<file path="src/rtl/obi_slave_cut_pkg.sv">
// Shared OBI request/response types and the sizing helper for the
// registered slave-port isolation stage.
package obi_slave_cut_pkg;

    typedef struct packed {
        logic        req;
        logic        we;
        logic [3:0]  be;
        logic [31:0] addr;
        logic [31:0] wdata;
    } obi_req_t;

    typedef struct packed {
        logic        gnt;
        logic        rvalid;
        logic [31:0] rdata;
    } obi_resp_t;

    // Request payload as held in the request buffer (no handshake bit).
    typedef struct packed {
        logic        we;
        logic [3:0]  be;
        logic [31:0] addr;
        logic [31:0] wdata;
    } obi_payload_t;

    function automatic int unsigned idx_width(input int unsigned n);
        return (n > 1) ? $clog2(n) : 1;
    endfunction

endpackage

</file>
<file path="src/rtl/obi_slave_cut_fifo.sv">
// Non-fall-through FIFO: the head is visible on data_o while not empty,
// pushes become visible the cycle after they are written.
module obi_slave_cut_fifo
    import obi_slave_cut_pkg::*;
#(
    parameter int unsigned DEPTH = 2,
    parameter int unsigned WIDTH = 32
) (
    input  logic             clk_i,
    input  logic             rst_ni,
    input  logic             push_i,
    input  logic [WIDTH-1:0] data_i,
    input  logic             pop_i,
    output logic [WIDTH-1:0] data_o,
    output logic             empty_o,
    output logic             full_o
);
    localparam int unsigned PW = idx_width(DEPTH);
    localparam int unsigned CW = idx_width(DEPTH + 1);

    logic [WIDTH-1:0] mem_q [DEPTH];
    logic [PW-1:0]    wr_ptr_q, wr_ptr_d;
    logic [PW-1:0]    rd_ptr_q, rd_ptr_d;
    logic [CW-1:0]    cnt_q, cnt_d;
    logic             push_ok, pop_ok;

    assign empty_o = (cnt_q == '0);
    assign full_o  = (cnt_q == CW'(DEPTH));
    // A push into a full FIFO is dropped even if a pop frees a slot this cycle.
    assign push_ok = push_i && !full_o;
    assign pop_ok  = pop_i && !empty_o;
    assign data_o  = mem_q[rd_ptr_q];

    always_comb begin
        wr_ptr_d = wr_ptr_q;
        rd_ptr_d = rd_ptr_q;
        cnt_d    = cnt_q;
        if (push_ok) begin
            wr_ptr_d = (wr_ptr_q == PW'(DEPTH - 1)) ? '0 : wr_ptr_q + PW'(1);
        end
        if (pop_ok) begin
            rd_ptr_d = (rd_ptr_q == PW'(DEPTH - 1)) ? '0 : rd_ptr_q + PW'(1);
        end
        if (push_ok && !pop_ok) begin
            cnt_d = cnt_q + CW'(1);
        end else if (!push_ok && pop_ok) begin
            cnt_d = cnt_q - CW'(1);
        end
    end

    always_ff @(posedge clk_i or negedge rst_ni) begin
        if (!rst_ni) begin
            wr_ptr_q <= '0;
            rd_ptr_q <= '0;
            cnt_q    <= '0;
        end else begin
            wr_ptr_q <= wr_ptr_d;
            rd_ptr_q <= rd_ptr_d;
            cnt_q    <= cnt_d;
        end
    end

    always_ff @(posedge clk_i) begin
        if (push_ok) begin
            mem_q[wr_ptr_q] <= data_i;
        end
    end

endmodule

</file>
<file path="src/rtl/obi_slave_cut.sv">
// Registered OBI cut between crossbar and external slave: request buffer,
// response FIFO, and credit-based admission so rvalid always has space.
module obi_slave_cut
    import obi_slave_cut_pkg::*;
#(
    parameter int unsigned RSP_DEPTH = 4
) (
    input  logic      clk_i,
    input  logic      rst_ni,
    input  obi_req_t  slv_req_i,
    output obi_resp_t slv_resp_o,
    output obi_req_t  mst_req_o,
    input  obi_resp_t mst_resp_i
);
    localparam int unsigned REQ_DEPTH = 2;
    localparam int unsigned CNT_W     = idx_width(RSP_DEPTH + 1);

    obi_payload_t     req_in, req_head;
    logic             req_empty, req_full;
    logic [31:0]      rsp_head;
    logic             rsp_empty, rsp_full;
    logic             accept, deliver;
    logic [CNT_W-1:0] outstanding_q, outstanding_d;

    // Grant sees only upstream req and registered occupancy/credit.
    assign accept  = slv_req_i.req && !req_full && (outstanding_q < CNT_W'(RSP_DEPTH));
    assign deliver = !rsp_empty;

    assign req_in = '{we: slv_req_i.we, be: slv_req_i.be,
                      addr: slv_req_i.addr, wdata: slv_req_i.wdata};

    obi_slave_cut_fifo #(.DEPTH(REQ_DEPTH), .WIDTH($bits(obi_payload_t))) u_req_buf (
        .clk_i   (clk_i),
        .rst_ni  (rst_ni),
        .push_i  (accept),
        .data_i  (req_in),
        .pop_i   (mst_resp_i.gnt),
        .data_o  (req_head),
        .empty_o (req_empty),
        .full_o  (req_full)
    );

    obi_slave_cut_fifo #(.DEPTH(RSP_DEPTH), .WIDTH(32)) u_rsp_fifo (
        .clk_i   (clk_i),
        .rst_ni  (rst_ni),
        .push_i  (mst_resp_i.rvalid),
        .data_i  (mst_resp_i.rdata),
        .pop_i   (deliver),
        .data_o  (rsp_head),
        .empty_o (rsp_empty),
        .full_o  (rsp_full)
    );

    always_comb begin
        outstanding_d = outstanding_q;
        if (accept && !deliver) begin
            outstanding_d = outstanding_q + CNT_W'(1);
        end else if (!accept && deliver) begin
            outstanding_d = outstanding_q - CNT_W'(1);
        end
    end

    always_ff @(posedge clk_i or negedge rst_ni) begin
        if (!rst_ni) begin
            outstanding_q <= '0;
        end else begin
            outstanding_q <= outstanding_d;
        end
    end

    // Payload and rdata are forced to zero when their FIFO is empty.
    always_comb begin
        slv_resp_o        = '0;
        slv_resp_o.gnt    = accept;
        slv_resp_o.rvalid = deliver;
        slv_resp_o.rdata  = deliver ? rsp_head : '0;
        mst_req_o         = '0;
        if (!req_empty) begin
            mst_req_o.req   = 1'b1;
            mst_req_o.we    = req_head.we;
            mst_req_o.be    = req_head.be;
            mst_req_o.addr  = req_head.addr;
            mst_req_o.wdata = req_head.wdata;
        end
    end

    a_rvalid_has_credit: assert property (@(posedge clk_i) disable iff (!rst_ni)
        mst_resp_i.rvalid |-> (outstanding_q != '0));
    a_rvalid_has_space: assert property (@(posedge clk_i) disable iff (!rst_ni)
        mst_resp_i.rvalid |-> !rsp_full);
    a_credit_bound: assert property (@(posedge clk_i) disable iff (!rst_ni)
        outstanding_q <= CNT_W'(RSP_DEPTH));

endmodule

</file>
<file path="config.mk">
export PLATFORM = ihp-sg13g2
export DESIGN_NAME = obi_slave_cut
export DESIGN_NICKNAME = d
export VERILOG_FILES = /design/src/rtl/obi_slave_cut_pkg.sv /design/src/rtl/obi_slave_cut_fifo.sv /design/src/rtl/obi_slave_cut.sv
export SDC_FILE = /design/constraint.sdc
export NUM_CORES = 1
export LEC_CHECK = 0
export ABC_AREA = 1
export BUFFER_PORTS_ARGS = -buffer_cell sg13g2_buf_2
export CAP_MARGIN = 10
export CORE_MARGIN = 22
export CORE_UTILIZATION = 25
export DETAILED_ROUTE_END_ITERATION = 8
export PLACE_DENSITY = 0.52
export SLEW_MARGIN = 40
export SYNTH_ARGS = -nofsm -noshare
export SYNTH_HDL_FRONTEND = slang
export SYNTH_SLANG_ARGS = --single-unit
</file>
<file path="constraint.sdc">
create_clock -name clk_i -period 1 [get_ports clk_i]
set_clock_uncertainty 0.1 [all_clocks]
set_input_delay 0.05 -clock clk_i [delete_from_list [all_inputs] [get_ports clk_i]]
set_output_delay 0.05 -clock clk_i [all_outputs]
set_load 0.01 [all_outputs]
</file>
<file path="ihp-sg13g2_excerpts/config.mk">
# Some lines of ihp-sg13g2/config.mk
# The design's config.mk overrides what is set with ?=.
export DONT_USE_CELLS += \
sg13g2_lgcp_1 \
sg13g2_sighold \
sg13g2_slgcp_1 \
sg13g2_dfrbp_2
export IO_PLACER_V ?= Metal2
export IO_PLACER_H ?= Metal3
export MIN_ROUTING_LAYER    ?= Metal2
export MAX_ROUTING_LAYER    ?= Metal5
</file>
<file path="ihp-sg13g2_excerpts/tech.lef">
# Some lines of ihp-sg13g2/lef/sg13g2_tech.lef
LAYER Metal2
  TYPE ROUTING ;
  DIRECTION VERTICAL ;
  PITCH 0.48 ;
  WIDTH 0.20 ;
END Metal2
LAYER Metal3
  TYPE ROUTING ;
  DIRECTION HORIZONTAL ;
  PITCH 0.42 ;
  WIDTH 0.20 ;
END Metal3
LAYER Metal4
  TYPE ROUTING ;
  DIRECTION VERTICAL ;
  PITCH 0.48 ;
  WIDTH 0.20 ;
END Metal4
LAYER Metal5
  TYPE ROUTING ;
  DIRECTION HORIZONTAL ;
  PITCH 0.42 ;
  WIDTH 0.20 ;
END Metal5
# Some lines of ihp-sg13g2/lef/sg13g2_stdcell.lef
SITE CoreSite
  CLASS CORE ;
  SIZE 0.48 BY 3.78 ;
END CoreSite
</file>
<file path="ihp-sg13g2_excerpts/setRC.tcl">
# Some lines of ihp-sg13g2/setRC.tcl
# kohm/um and pF/um, for estimates until the routed wires are extracted.
set_layer_rc -layer Metal2 -resistance 2.53519E-03 -capacitance 1.69121E-04
set_layer_rc -layer Metal3 -resistance 1.54329E-03 -capacitance 1.82832E-04
set_layer_rc -layer Metal4 -resistance 6.31424E-04 -capacitance 1.66454E-04
set_layer_rc -layer Metal5 -resistance 6.84051E-04 -capacitance 8.57431E-05
set_wire_rc -signal -resistance 2.07259E-03 -capacitance 1.73072E-04
set_wire_rc -clock -resistance 2.48603E-03 -capacitance 1.44812E-04
</file>
<file path="ihp-sg13g2_excerpts/cells.lib">
/* Excerpt of the cell library that the flow read, with its values unchanged. It holds, for a
   selection of cell families, the type with the most total area after synthesis of the first run.
   Some cells of the worst setup path after synthesis of the first run are included. Some of that
   path's arcs have their delay table, in full. The other tables are samples, cut to their first
   index points. Everything else is left out. */
/* ihp-sg13g2/lib/sg13g2_stdcell_typ_1p20V_25C.lib */
library (sg13g2_stdcell_typ_1p20V_25C) {
  delay_model : table_lookup;
  capacitive_load_unit (1,pf);
  leakage_power_unit : "1pW";
  time_unit : "1ns";
  voltage_unit : "1V";
  nom_temperature : 25;
  nom_voltage : 1.2;
  operating_conditions (sg13g2_stdcell_typ_1p20V_25C) {
    process : 1;
    temperature : 25;
    voltage : 1.2;
  }
  lu_table_template (TIMING_DELAY_7x7ds1) {
    variable_1 : input_net_transition;
    variable_2 : total_output_net_capacitance;
  }
  power_lut_template (passive_POWER_7x1ds1) {
    variable_1 : input_transition_time;
  }
  cell (sg13g2_a21oi_1) {
    area : 9.072;
    cell_leakage_power : 114.477;
    pin (Y) {
      direction : "output";
      function : "!((A1*A2)+B1)";
      max_capacitance : 0.3;
    }
    pin (A1) {
      direction : "input";
      capacitance : 0.00301392;
    }
    pin (A2) {
      direction : "input";
      capacitance : 0.00304949;
    }
    pin (B1) {
      direction : "input";
      capacitance : 0.00287829;
    }
  }
  cell (sg13g2_dfrbpq_1) {
    area : 48.9888;
    cell_leakage_power : 510.516;
    pin (Q) {
      direction : "output";
      function : "IQ";
      max_capacitance : 0.3;
    }
    pin (CLK) {
      direction : "input";
      capacitance : 0.00276968;
      internal_power () {
        rise_power (passive_POWER_7x1ds1) {
          index_1 ("0.0186, 0.0966, 0.174");
          values ( \
            "0.0110468, 0.0106605, 0.0106869" \
          );
        }
      }
    }
    pin (D) {
      direction : "input";
      capacitance : 0.00141962;
    }
    pin (RESET_B) {
      direction : "input";
      capacitance : 0.00508666;
    }
    ff (IQ,IQN) {
      clear : "RESET_B'";
      clocked_on : "CLK";
      next_state : "D";
    }
  }
  cell (sg13g2_nand2_1) {
    area : 7.2576;
    cell_leakage_power : 81.2456;
    pin (Y) {
      direction : "output";
      function : "!(A*B)";
      max_capacitance : 0.3;
    }
    pin (A) {
      direction : "input";
      capacitance : 0.00288593;
    }
    pin (B) {
      direction : "input";
      capacitance : 0.00297812;
    }
  }
  cell (sg13g2_nand3_1) {
    area : 9.072;
    pin (Y) {
      direction : "output";
      function : "!(A*B*C)";
      max_capacitance : 0.3;
      timing () {
        related_pin : "A";
        timing_sense : negative_unate;
        timing_type : combinational;
        cell_fall (TIMING_DELAY_7x7ds1) {
          index_1 ("0.0186, 0.0966, 0.174, 0.3294, 0.6408, 1.263, 2.5074");
          index_2 ("0.001, 0.0234, 0.039, 0.0648, 0.108, 0.18, 0.3");
          values ( \
            "0.0439296, 0.180243, 0.273306, 0.426913, 0.684112, 1.11264, 1.82685", \
            "0.0694206, 0.217081, 0.310674, 0.464647, 0.722055, 1.15111, 1.86538", \
            "0.0856332, 0.252329, 0.347774, 0.502035, 0.759518, 1.18809, 1.90242", \
            "0.108146, 0.311207, 0.416124, 0.575859, 0.834069, 1.2623, 1.97746", \
            "0.140848, 0.401689, 0.527262, 0.708536, 0.98259, 1.41476, 2.12781", \
            "0.187646, 0.531913, 0.692326, 0.915855, 1.23504, 1.70455, 2.43509", \
            "0.254861, 0.712685, 0.926169, 1.21319, 1.61689, 2.17871, 2.99382" \
          );
        }
      }
    }
    pin (A) {
      direction : "input";
      capacitance : 0.00287977;
    }
    pin (B) {
      direction : "input";
      capacitance : 0.00300949;
    }
    pin (C) {
      direction : "input";
      capacitance : 0.00297917;
    }
  }
  cell (sg13g2_nor2_2) {
    area : 10.8864;
    pin (Y) {
      direction : "output";
      function : "!(A+B)";
      max_capacitance : 0.3;
      timing () {
        related_pin : "A";
        timing_sense : negative_unate;
        timing_type : combinational;
        cell_fall (TIMING_DELAY_7x7ds1) {
          index_1 ("0.0186, 0.0966, 0.174, 0.3294, 0.6408, 1.263, 2.5074");
          index_2 ("0.001, 0.0234, 0.039, 0.0648, 0.108, 0.18, 0.3");
          values ( \
            "0.0236448, 0.0508169, 0.0683908, 0.097183, 0.145152, 0.224997, 0.357875", \
            "0.0488899, 0.091966, 0.11369, 0.145627, 0.195128, 0.275196, 0.407952", \
            "0.0630889, 0.119788, 0.147083, 0.184969, 0.24015, 0.323685, 0.457255", \
            "0.0821447, 0.160538, 0.196736, 0.246165, 0.313683, 0.409898, 0.552432", \
            "0.107761, 0.21851, 0.269656, 0.336558, 0.427792, 0.549322, 0.718819", \
            "0.140389, 0.295625, 0.369342, 0.466302, 0.592059, 0.759088, 0.979223", \
            "0.180284, 0.392225, 0.497334, 0.637543, 0.821696, 1.05597, 1.36156" \
          );
        }
      }
    }
    pin (A) {
      direction : "input";
      capacitance : 0.00580332;
    }
    pin (B) {
      direction : "input";
      capacitance : 0.00560432;
    }
  }
  cell (sg13g2_o21ai_1) {
    area : 9.072;
    cell_leakage_power : 126.64;
    pin (Y) {
      direction : "output";
      function : "!((A1+A2)*B1)";
      max_capacitance : 0.3;
      timing () {
        related_pin : "A2";
        timing_sense : negative_unate;
        timing_type : combinational;
        cell_rise (TIMING_DELAY_7x7ds1) {
          index_1 ("0.0186, 0.0966, 0.174, 0.3294, 0.6408, 1.263, 2.5074");
          index_2 ("0.001, 0.0234, 0.039, 0.0648, 0.108, 0.18, 0.3");
          values ( \
            "0.0584838, 0.216364, 0.323736, 0.501108, 0.797254, 1.29094, 2.11355", \
            "0.0878974, 0.251992, 0.359716, 0.537206, 0.834034, 1.32767, 2.1505", \
            "0.108542, 0.286795, 0.394957, 0.572486, 0.869307, 1.3633, 2.186", \
            "0.138326, 0.351492, 0.466028, 0.646014, 0.942668, 1.43697, 2.25916", \
            "0.182284, 0.454787, 0.590403, 0.787454, 1.09313, 1.58775, 2.4096", \
            "0.246029, 0.602823, 0.773941, 1.01491, 1.36082, 1.8818, 2.7062", \
            "0.341258, 0.812032, 1.03885, 1.34698, 1.78162, 2.39048, 3.28783" \
          );
        }
      }
    }
    pin (A1) {
      direction : "input";
      capacitance : 0.00337155;
    }
    pin (A2) {
      direction : "input";
      capacitance : 0.0033406;
    }
    pin (B1) {
      direction : "input";
      capacitance : 0.00320963;
    }
  }
}
</file>
# [Word-level counts from Yosys, hierarchy flattened]
# Memories as Yosys holds them, arrays and structs flattened.
# Index checks and enable logic that the tools add are counted.
[word_totals] regBits=14 ramBits=266 inputBits=106 out_inout_bits=104 elab_cells=64 n_memories=2
[op_classes] addsub=10 order_cmp=1 eq_ne=4 mux=16 n_reduce_logical=24
[mem_list] memory="u_req_buf.mem_q" depth=2 word_bits=69 read_ports=1 rd_ports_with_merged_regs=0 wr=1 line_no="obi_slave_cut_fifo.sv:21" source="logic [WIDTH-1:0] mem_q [DEPTH];"
[mem_list] memory="u_rsp_fifo.mem_q" depth=4 word_bits=32 read_ports=1 rd_ports_with_merged_regs=0 wr=1 line_no="obi_slave_cut_fifo.sv:21"
[ops] op="$mux W70" count=1
[ops] op="$mux W32" count=1
[ops] op="$mux W3" count=4
[ops] op="$logic_and A1 B1 Y1" count=11
[ops] op="$logic_not A1 Y1" count=8
[ops] op="$mux W2" count=4
[ops] op="$add A2 B1 Y2 const B" count=3
[ops] op="$add A3 B1 Y3 const B" count=2
[ops] op="$eq A2 B2 Y1 const B" count=3
[ops] op="$mux W1" count=6
[ops] op="$reduce_bool A2 Y1" count=3
[ops] op="$sub A3 B1 Y3 const B" count=2
[ops] op="$eq A3 B3 Y1 const B" count=1
[ops] op="$logic_not A3 Y1" count=1
[ops] op="$lt A3 B3 Y1 const B" count=1
[ops] op="$add A1 B1 Y1 const B" count=2
[ops] op="$logic_not A2 Y1" count=1
[ops] op="$sub A2 B1 Y2 const B" count=1

# [Logic depth before layout (Yosys ltp)]
# Gate-level depths: netlist of the first run.
[logic_depth] word_depth=9 ltp_mapped=10 depth_no_buf=9

# [By module]
# A second synthesis of the first run with hierarchy kept.
[unflattened] hier_cells=1537 hier_area_um2=25812.3
[by_module_without_submodules] module="obi_slave_cut_fifo (u_req_buf)" n_inst=1 cells_each=716 area_each_um2=12675.4
[by_module_without_submodules] module="obi_slave_cut_fifo (u_rsp_fifo)" n_inst=1 cells_each=674 area_each_um2=11699.9
[by_module_without_submodules] module="obi_slave_cut" n_inst=1 cells_each=147 area_each_um2=1437.0

# [Worst setup path after synthesis of the first run]
# Ideal clock, no wire load.
[synth_path] path_type="register to register" start="register u_rsp_fifo.cnt_q[0]" end="memory u_rsp_fifo.mem_q[4][10], in the netlist u_rsp_fifo.mem_q[1][10]" setup_time_ns=0.126 arrival_ns=0.851 required_ns=0.774 setup_slack_ns=-0.078 path_stages_with_launch=10 n_path_buf=4 synth_period_minus_slack_ns=1.078 path_cell_list="dfrbpq_1 -> nor2_2 -> nand2_2 -> and2_1 -> buf_8 -> nand3_1 -> buf_4 -> buf_16 -> buf_16 -> o21ai_1"
[synth_via] elab_chain_cells=5
[synth_rtl] element="start, declared" line_no="obi_slave_cut_fifo.sv:24" source="logic [CW-1:0] cnt_q, cnt_d;"
[synth_rtl] element="start signal, assigned" line_no="obi_slave_cut_fifo.sv:59" source="cnt_q <= cnt_d;"
[synth_rtl] element="$eq A3 B3 Y1" line_no="obi_slave_cut_fifo.sv:28" source="assign full_o = (cnt_q == CW'(DEPTH));"
[synth_rtl] element="$logic_not A1 Y1" line_no="obi_slave_cut_fifo.sv:30" source="assign push_ok = push_i && !full_o;"
[synth_rtl] element="$logic_and A1 B1 Y1" line_no="obi_slave_cut_fifo.sv:30"
[synth_rtl] element="$mux W1" line_no="obi_slave_cut_fifo.sv:64" source="if (push_ok) begin"
[synth_rtl] element="$mux W1 (implied by the code)" line_no="obi_slave_cut_fifo.sv:65" source="mem_q[wr_ptr_q] <= data_i;"
[synth_rtl] element="end, declared" line_no="obi_slave_cut_fifo.sv:21"
# Every way passes these cells.

# [Worst setup path after layout of the first run]
[layout_path] start="register u_req_buf.cnt_q[1]" end="register u_req_buf.cnt_q[1]"
[layout_via] elab_chain_cells=8 elab_cells_between_ends=17 cone_classes="add/sub: 2; eq/ne: 1; mux: 2; reduce/logical: 12"
[layout_rtl] element="start, declared" line_no="obi_slave_cut_fifo.sv:24"
[layout_rtl] element="start signal, assigned" line_no="obi_slave_cut_fifo.sv:59"
[layout_rtl] element="$eq A2 B2 Y1" line_no="obi_slave_cut_fifo.sv:28"
[layout_rtl] element="$logic_not A1 Y1" line_no="obi_slave_cut_fifo.sv:30, obi_slave_cut.sv:26"
[layout_rtl] element="$logic_and A1 B1 Y1 (2 in a row)" line_no="obi_slave_cut.sv:26" source="assign accept = slv_req_i.req && !req_full && (outstanding_q < CNT_W'(RSP_DEPTH));"
[layout_rtl] element="$logic_and A1 B1 Y1" line_no="obi_slave_cut_fifo.sv:30"
[layout_rtl] element="$logic_not A1 Y1" line_no="obi_slave_cut_fifo.sv:46" source="end else if (!push_ok && pop_ok) begin"
[layout_rtl] element="$logic_and A1 B1 Y1" line_no="obi_slave_cut_fifo.sv:46"
[layout_rtl] element="$reduce_bool A2 Y1 (no source line)"
# Parallel ways exist; a longest one is shown, timed or not. The select of a mux whose other input is x is not followed.
# A chain may end at the register's enable or synchronous reset.

# [Use of the excerpt's cells after synthesis of the first run]
[synth_cells_by_type] cell_type="dfrbpq_1" count=280 total_area_um2=13716.9
[synth_cells_by_type] cell_type="o21ai_1" count=369 total_area_um2=3347.6
[synth_cells_by_type] cell_type="nand2_1" count=258 total_area_um2=1872.5
[synth_cells_by_type] cell_type="a21oi_1" count=137 total_area_um2=1242.9
[synth_cells_by_type] cell_type="nand3_1" count=37 total_area_um2=335.7
[synth_cells_by_type] cell_type="nor2_2" count=2 total_area_um2=21.8
[synth_cells_by_type] cell_type="other types (21)" count=439 total_area_um2=4115.1
[synth_cells_by_type] cell_type="total" count=1522 total_area_um2=24652.3

# [Slew, load and delay along the worst setup path after synthesis of the first run]
# Ideal clock, no wire load.
[synth_launch] path_type="register to register" launch_clk_at_ns=0.0000
[synth_path_arcs] cell_type="dfrbpq_1" arc="CLK to Q" edges="rise to rise" in_slew_ns=0.0000 output_load_pF=0.0202 cell_delay_ns=0.2030 t_out_ns=0.2030
[synth_path_arcs] cell_type="nor2_2" arc="A to Y" edges="rise to fall" in_slew_ns=0.0907 output_load_pF=0.0084 cell_delay_ns=0.0607 t_out_ns=0.2638
[synth_path_arcs] cell_type="nand2_2" arc="A to Y" edges="fall to rise" in_slew_ns=0.0380 output_load_pF=0.0056 cell_delay_ns=0.0324 t_out_ns=0.2961
[synth_path_arcs] cell_type="and2_1" arc="A to X" edges="rise to rise" in_slew_ns=0.0307 output_load_pF=0.0087 cell_delay_ns=0.0950 t_out_ns=0.3911
[synth_path_arcs] cell_type="buf_8" arc="A to X" edges="rise to rise" in_slew_ns=0.0488 output_load_pF=0.0198 cell_delay_ns=0.0779 t_out_ns=0.4690
[synth_path_arcs] cell_type="nand3_1" arc="A to Y" edges="rise to fall" in_slew_ns=0.0248 output_load_pF=0.0036 cell_delay_ns=0.0615 t_out_ns=0.5306
[synth_path_arcs] cell_type="buf_4" arc="A to X" edges="fall to fall" in_slew_ns=0.0584 output_load_pF=0.0203 cell_delay_ns=0.0950 t_out_ns=0.6256
[synth_path_arcs] cell_type="buf_16" arc="A to X" edges="fall to fall" in_slew_ns=0.0317 output_load_pF=0.0980 cell_delay_ns=0.0866 t_out_ns=0.7123
[synth_path_arcs] cell_type="buf_16" arc="A to X" edges="fall to fall" in_slew_ns=0.0345 output_load_pF=0.0315 cell_delay_ns=0.0761 t_out_ns=0.7884
[synth_path_arcs] cell_type="o21ai_1" arc="A2 to Y" edges="fall to rise" in_slew_ns=0.0224 output_load_pF=0.0014 cell_delay_ns=0.0628 t_out_ns=0.8512
[synth_path_end] arrival_ns=0.8512 required_ns=0.7735 setup_slack_ns=-0.0777

==> impl_results.md, run 1 <==
* Length of routed Metal4 wiring at 293 um
* Share of the clock period used by the worst path after layout at 1.29
* Leading cell type in the layout, fill and taps excluded: o21ai_1
* Count of maximum capacitance violations at 0
* Number of global-route vias before repair at 12.5k
* Global route overflow at 0
* Cell Rows at 82
* Power per cell area at 1490 nW/um^2
* Antenna viol nets, final at 0
* Worst endpoint data arrival time at 1.33 ns
* Buffers on Ports at 209
* Total clock sinks at 280
* Via count normalized by instance count at 5.00
* Metal3 wire len at 28.6 mm
* Overall die area at 128000 um^2
* CP Capture Type: flop
* Wire per inst at 24.1 um
* Internal reg-to-reg setup slack at -0.29 ns
* Max Clk Rate at 776 MHz
* Total I/O pin count at 210
* Vias post-DR at 11.6k
* Post-route Metal2 wirelength at 27.1 mm
* Master of the slowest instance on the critical path: dfrbpq_1
* Hold Path Class: primary input to flop
* Number of search-and-repair iterations in the first detailed-routing pass at 4
* Most frequent cells in the layout: o21ai_1 (369), dfrbpq_1 (277), tiehi (266)
* Leakage Power at 4.03 uW
* Largest net degree at the start of global routing at 9
* Worst EP required at 1.04 ns
* Max incr delay on CP at 0.18 ns
* Buffer levels on the longest clock path at 3
* Inserted Diodes at 0
* Number of well taps at 0
* Unrepaired setup endpoints after global routing: yes
* Endpoints failing hold at 0
* Library cell used as clock root buffer: buf_16
* Area growth, synth to finish at 56.8%
* TritonCTS clock tree: done
* Critical path's most frequent cell: buf_1
* Die span in y at 358 um
* Number of antenna violations at the first check in global routing at 0
* Outcome: finished with violations
* Internal Power at 42000 uW
* Synthesized cell area at 24700 um^2
* Clock transition time at the flip-flop clock pins of the worst setup and hold paths at 0.02 ns
* Switching power at 15700 uW
* Final total negative setup slack at -58.66 ns
* Start point of the worst min-delay path: mst_resp_i[32]
* Max_slew headroom at 0.939
* Initial core utilization at 0.253
* Worst skew pair latency at 0.28 ns
* H-tree depth reported by CTS at 3
* Overall power at 57700 uW
* Fraction of final layout cells with drive strength greater than 1 at 0.288
* Least setup slack across all paths after layout at -0.288 ns
* Detailed router's first-iteration violation count at 383
* Series of cell instances along the critical path: buf_1, inv_2, buf_1, buf_1, buf_1, buf_1, buf_1, buf_1, buf_1, buf_1, buf_1, buf_1, o21ai_1
* Total track usage at 0.0555
* Crit path kind: flop to flop
* Final hold slack at 0.0665 ns
* Maximum fanout encountered on the critical timing path at 2
* Setup violation total in the final timing report at 377
* Register bit count reported by yosys at 280
* Share of power burned in the clock network at 0.186
* Startpoint of the most critical setup path: u_req_buf.cnt_q[1]
* Fraction of power spent switching nets at 0.272
* Number of warning messages in the yosys log at 1
* Wire length reported by the detailed router at 55.9 mm
* Pins over their slew limit at 0
* Share of power burned in registers at 0.417
* Remaining DRCs at 0
* Gate Count Post-Synth at 1522
* Final Wtd Congestion at 0.542
* Largest vdd supply drop at 44.5 mV
* Yosys cell types at 27
* DIE WIDTH at 358 um
* Portion of the post-synthesis area used by sequential elements at 0.556
* Number of max-fanout violations in the final report at 0
* Final nets at 2425
* DP Wirelength at 41.0 mm
* Slew of the pin with the lowest slew margin at 0.153 ns
* Num CTS Buffers at 44
* Avg Cell Area, Syn at 16.2 um^2
* Failing checks: setup timing
* Startpoint of the worst-slack reg-to-reg timing path: u_req_buf.cnt_q[1]
* Global-route wire length before repair at 83.2 mm
* Final min period at 1.29 ns
* Part of the total power dissipated in combinational logic at 0.397
* Area of the placeable core at 97300 um^2
* Crit path launch type: flop
## cells in the mapped netlist
cell type,n,area (um^2)
xnor2_1,6,87.1
a21oi_1,137,1240
buf_1,36,261
tiehi,1,7.26
nand2b_2,1,14.5
nand2_1,258,1870
nor3_1,1,9.07
nand2b_1,68,617
dfrbpq_1,280,13700
nor2b_2,1,12.7
inv_1,209,1140
o21ai_1,369,3350
buf_2,14,127
buf_8,37,873
xor2_1,2,29.0
buf_4,19,276
nor2_2,2,21.8
and2_1,1,9.07
inv_2,3,21.8
mux2_1,1,18.1
nor2_1,5,36.3
buf_16,6,272
nand2_2,23,250
a21o_1,1,12.7
nor3_2,1,16.3
nor2b_1,3,27.2
nand3_1,37,336
## cell families after synthesis
logic type,Yosys count,synth area share
simple gates,401,0.131
other cells,1,0.000294
buf+inv,324,0.120
mux,1,0.000736
xor+xnor,8,0.00471
compound gates,507,0.187
flops,280,0.556
## power by group through the flow
stage | Clock, uW | Sequential, uW | Combinational, uW
2_1_floorplan | 0 | 23500 | 9980
5_1_grt | 11300 | 24400 | 25000
3_3_place_gp | 0 | 23900 | 16100
6_report | 10700 | 24000 | 22900
4_1_cts | 10900 | 24000 | 21400
3_5_place_dp | 0 | 24000 | 16400
## sequential cells by signal, summed over array words and instances, names as in the netlist
name / count
outstanding_q: 3
u_req_buf.wr_ptr_q: 1
u_rsp_fifo.rd_ptr_q: 2
u_req_buf.cnt_q: 2
u_req_buf.rd_ptr_q: 1
u_req_buf.mem_q: 138
u_rsp_fifo.cnt_q: 3
u_rsp_fifo.wr_ptr_q: 2
u_rsp_fifo.mem_q: 128
## metal layers
layer,global-route usage,part of all wire
Metal4,0,0.0052
Metal3,0.106,0.51
Metal2,0.116,0.48
Metal5,0,0
## layout make-up
cell class | count | area [um^2]
Tie cell | 266 | 1930
Timing Repair Buffer | 598 | 10900
Multi-Input combinational cell | 917 | 8640
Clock buffer | 49 | 2220
Sequential cell | 280 | 13700
Inverter | 212 | 1200
Fill cell | 5928 | 58600
## through the flow
| step | util | worst slack, ns | std cells | area (um^2) |
|---|---|---|---|---|
| 3_3_place_gp | 0.304 | -0.109 | 2110 | 29600 |
| 6_report | 0.397 | -0.288 | 2322 | 38700 |
| 2_1_floorplan | - | -0.0478 | 1787 | 26700 |
| 4_1_cts | 0.384 | -0.331 | 2316 | 37400 |
| 3_5_place_dp | 0.304 | -0.371 | 2112 | 29600 |
| 5_1_grt | 0.397 | -0.403 | 2322 | 38700 |
## worst paths after layout
check | to | cells past startpoint
max in group asynchronous | u_rsp_fifo.wr_ptr_q[0] | 3
min in group asynchronous | u_req_buf.cnt_q[1] | 2
hold reg to reg | u_rsp_fifo.mem_q[0][8] | 2
hold / removal | u_rsp_fifo.wr_ptr_q[0] | 4
setup / recovery | u_req_buf.cnt_q[1] | 13
setup reg to reg | u_req_buf.cnt_q[1] | 13
## critical path, delay by kind of cell (launching register included)
kind	cells	cell delay (ns)
compound gates	1	0.09
buf+inv	12	0.79
flops	1	0.18
## what timing repair did
item                                    in CTS  in global routing
gates resized for setup                    339                144
hold buffers                               104                  0
pin swaps                                   52                 49
setup buffers                               61                 16
endpoints found under the hold margin      278                  0
endpoints found under the setup margin     365                381
(Power assumes the default switching activity.)
==> run 2: changes to the inputs <==
--- a/config.mk
+++ b/config.mk
@@ -6,12 +6,13 @@
 export NUM_CORES = 1
 export LEC_CHECK = 0
 export ABC_AREA = 1
-export BUFFER_PORTS_ARGS = -buffer_cell sg13g2_buf_2
+export BUFFER_PORTS_ARGS = -buffer_cell sg13g2_buf_4
 export CAP_MARGIN = 10
 export CORE_MARGIN = 22
 export CORE_UTILIZATION = 25
+export CTS_CLUSTER_SIZE = 8
 export DETAILED_ROUTE_END_ITERATION = 8
-export PLACE_DENSITY = 0.52
+export PLACE_DENSITY = 0.5
 export SLEW_MARGIN = 40
 export SYNTH_ARGS = -nofsm -noshare
 export SYNTH_HDL_FRONTEND = slang
==> constraint.sdc (replaced) <==
create_clock -name clk_i -period 1.3 [get_ports clk_i]
set_clock_uncertainty 0.1 [all_clocks]
set_input_delay 0.065 -clock clk_i [delete_from_list [all_inputs] [get_ports clk_i]]
set_output_delay 0.065 -clock clk_i [all_outputs]
set_load 0.01 [all_outputs]
==> impl_results.md, run 2 (synthesis results as in run 1) <==
* Master of the slowest instance on the critical path: dfrbpq_2
* Total I/O pin count at 210 (unchanged)
* Final non-filler cell total at 2289 (-1.4%)
* Via count normalized by instance count at 4.99 (-0.29%)
* Leading cell type in the layout, fill and taps excluded: o21ai_1
* Leakage Power at 4.08 uW (+1.2%)
* Wire length reported by the detailed router at 53.5 mm (-4.4%)
* Wire per inst at 23.4 um (-3.1%)
* Largest vdd supply drop at 18.8 mV (-58%)
* H-tree depth reported by CTS at 3 (unchanged)
* Remaining DRCs at 0 (unchanged)
* Buffers on Ports at 209 (unchanged)
* Total clock sinks at 280 (unchanged)
* Overall power at 43900 uW (-24%)
* Worst EP required at 1.13 ns (+0.09 ns)
* Vias post-DR at 11.4k (-1.7%)
* Number of search-and-repair iterations in the first detailed-routing pass at 4 (unchanged)
* Number of well taps at 0 (unchanged)
* Fraction of power spent switching nets at 0.267 (-0.00514)
* Share of power burned in the clock network at 0.187 (about the same)
* TritonCTS clock tree: done
* Antenna viol nets, final at 0 (unchanged)
* Part of the total power dissipated in combinational logic at 0.393 (-0.004)
* Utilization of the core after routing at 0.380 (-0.0178)
* Global route overflow at 0 (unchanged)
* DP Wirelength at 40.7 mm (-0.76%)
* Share of power burned in registers at 0.420 (+0.003)
* Endpoints failing hold at 0 (unchanged)
* Hold Path Class: primary input to flop
* Switching power at 11700 uW (-25%)
* Number of antenna violations at the first check in global routing at 0 (unchanged)
* Count of maximum capacitance violations at 0 (unchanged)
* Clock transition time at the flip-flop clock pins of the worst setup and hold paths at 0.03 ns (about the same)
* Detailed router's first-iteration violation count at 390 (+1.8%)
* Critical path's most frequent cell: buf_16
* Number of max-fanout violations in the final report at 0 (unchanged)
* Area of the placeable core at 97300 um^2 (unchanged)
* Pins over their slew limit at 0 (unchanged)
* Setup violation total in the final timing report at 0 (-100%)
* Registers with the highest flip-flop counts: u_req_buf.mem_q (138), u_rsp_fifo.mem_q (128)
* Share of the clock period used by the worst path after layout at 0.968
* Maximum fanout encountered on the critical timing path at 6 (+4)
* Inserted Diodes at 0 (unchanged)
* Final nets at 2392 (-1.4%)
* Worst skew pair latency at 0.28 ns (about the same)
* Fraction of final layout cells with drive strength greater than 1 at 0.239 (-0.0483)
* Slew of the pin with the lowest slew margin at 0.158 ns (+0.00507 ns)
* Initial core utilization at 0.253 (unchanged)
* Outcome: finished, final reports clean
* Flip-flop count of the largest register, all copies and words added at 138 (unchanged)
* Area growth, synth to finish at 49.8%
* Final total negative setup slack at 0 ns (+58.66 ns)
* Series of cell instances along the critical path: buf_16, buf_16, buf_16, buf_16, buf_1, a21oi_2, buf_8
* Max_slew headroom at 0.937 (-0.00202)
* Crit path kind: flop to primary output
* Internal Power at 32200 uW (-23%)
* Final min period at 1.26 ns
* Worst endpoint data arrival time at 1.09 ns (-0.24 ns)
* Most frequent cells in the layout: o21ai_1 (369), dfrbpq_1 (276), tiehi (266)
* CP Capture Type: primary output
* Cell Rows at 82 (unchanged)
* Power per cell area at 1190 nW/um^2 (-20%)
* Overall die area at 128000 um^2 (unchanged)
* Max incr delay on CP at 0.22 ns (+0.04 ns)
* Total track usage at 0.0538 (-0.00170)
* Register with the highest flop count: u_req_buf.mem_q
* Library cell used as clock root buffer: buf_16
* Num CTS Buffers at 44 (unchanged)
* Crit path launch type: flop
* Die span in y at 358 um (unchanged)
* Unrepaired setup endpoints after global routing: yes
* DIE WIDTH at 358 um (unchanged)
* Largest net degree at the start of global routing at 9 (unchanged)
* Buffer levels on the longest clock path at 3 (unchanged)
* Max Clk Rate at 795 MHz
* Global-route wire length before repair at 81.4 mm (-2.2%)
* Number of global-route vias before repair at 12.4k (-0.47%)
* Post-placement cell count at 2092 (-0.95%)
* Final Wtd Congestion at 0.525 (-3.2%)
run 2: path summary, 6_finish.rpt:
| path | from | end | slack (ns) | cells past startpoint |
|---|---|---|---|---|
| max | u_req_buf.rd_ptr_q | mst_req_o[27] | 0.04 | 7 |
| min | slv_req_i[69] | u_req_buf.cnt_q[1] | 0.07 | 6 |
| max reg2reg | u_rsp_fifo.cnt_q[0] | outstanding_q[1] | 0.06 | 9 |
| min reg2reg | u_rsp_fifo.mem_q[1][6] | u_rsp_fifo.mem_q[1][6] | 0.18 | 2 |
| max in group asynchronous | rst_ni | u_rsp_fifo.wr_ptr_q[0] | 0.53 | 3 |
| min in group asynchronous | rst_ni | u_req_buf.cnt_q[1] | 0.34 | 2 |
run 2: layout make-up:
| cell class | instances | area, um^2 |
|---|---|---|
| Timing Repair Buffer | 565 | 9390 |
| Inverter | 212 | 1190 |
| Fill cell | 6112 | 60400 |
| Tie cell | 266 | 1930 |
| Clock buffer | 49 | 2220 |
| Multi-Input combinational cell | 917 | 8470 |
| Sequential cell | 280 | 13700 |
run 2: per-layer routing:
layer	wire [um]	global-route usage
Metal3	26600	0.100
Metal4	294	0.0000992
Metal5	0	0
Metal2	26500	0.116
run 2: critical path: cells and delay by family, from the launching register on:
family	cells	cell delay, ns
buffers and inverters	6	0.50
DFF	1	0.22
AOI/OAI and AO/OA	1	0.10
run 2: power groups by stage:
stage | logic [uW] | clock network (uW) | registers (uW)
after global placement | 12400 | 0 | 18500
after floorplan | 7540 | 0 | 18100
after CTS | 14500 | 8370 | 18400
final | 17200 | 8220 | 18400
after detailed placement | 12600 | 0 | 18500
after global routing | 18900 | 8710 | 18700
run 2: timing repair:
action | CTS | global route
resized for setup | 169 | 207
setup buffers | 12 | 32
hold buffers | 104 | 0
gates cloned | 0 | 0
setup endpoints to repair | 101 | 251
pin swaps | 19 | 77
endpoints found under the hold margin | 276 | 0
run 2: through the flow:
stage	worst slack, ns	instance area, um^2	hold WS (ns)
global placement	0.0480	29800	0.166
finish	0.0422	36900	0.0691
floorplan	0.222	26600	0.0620
detailed placement	-0.141	29800	0.162
global route	-0.101	36900	0.0698
CTS	-0.0232	34900	0.0301
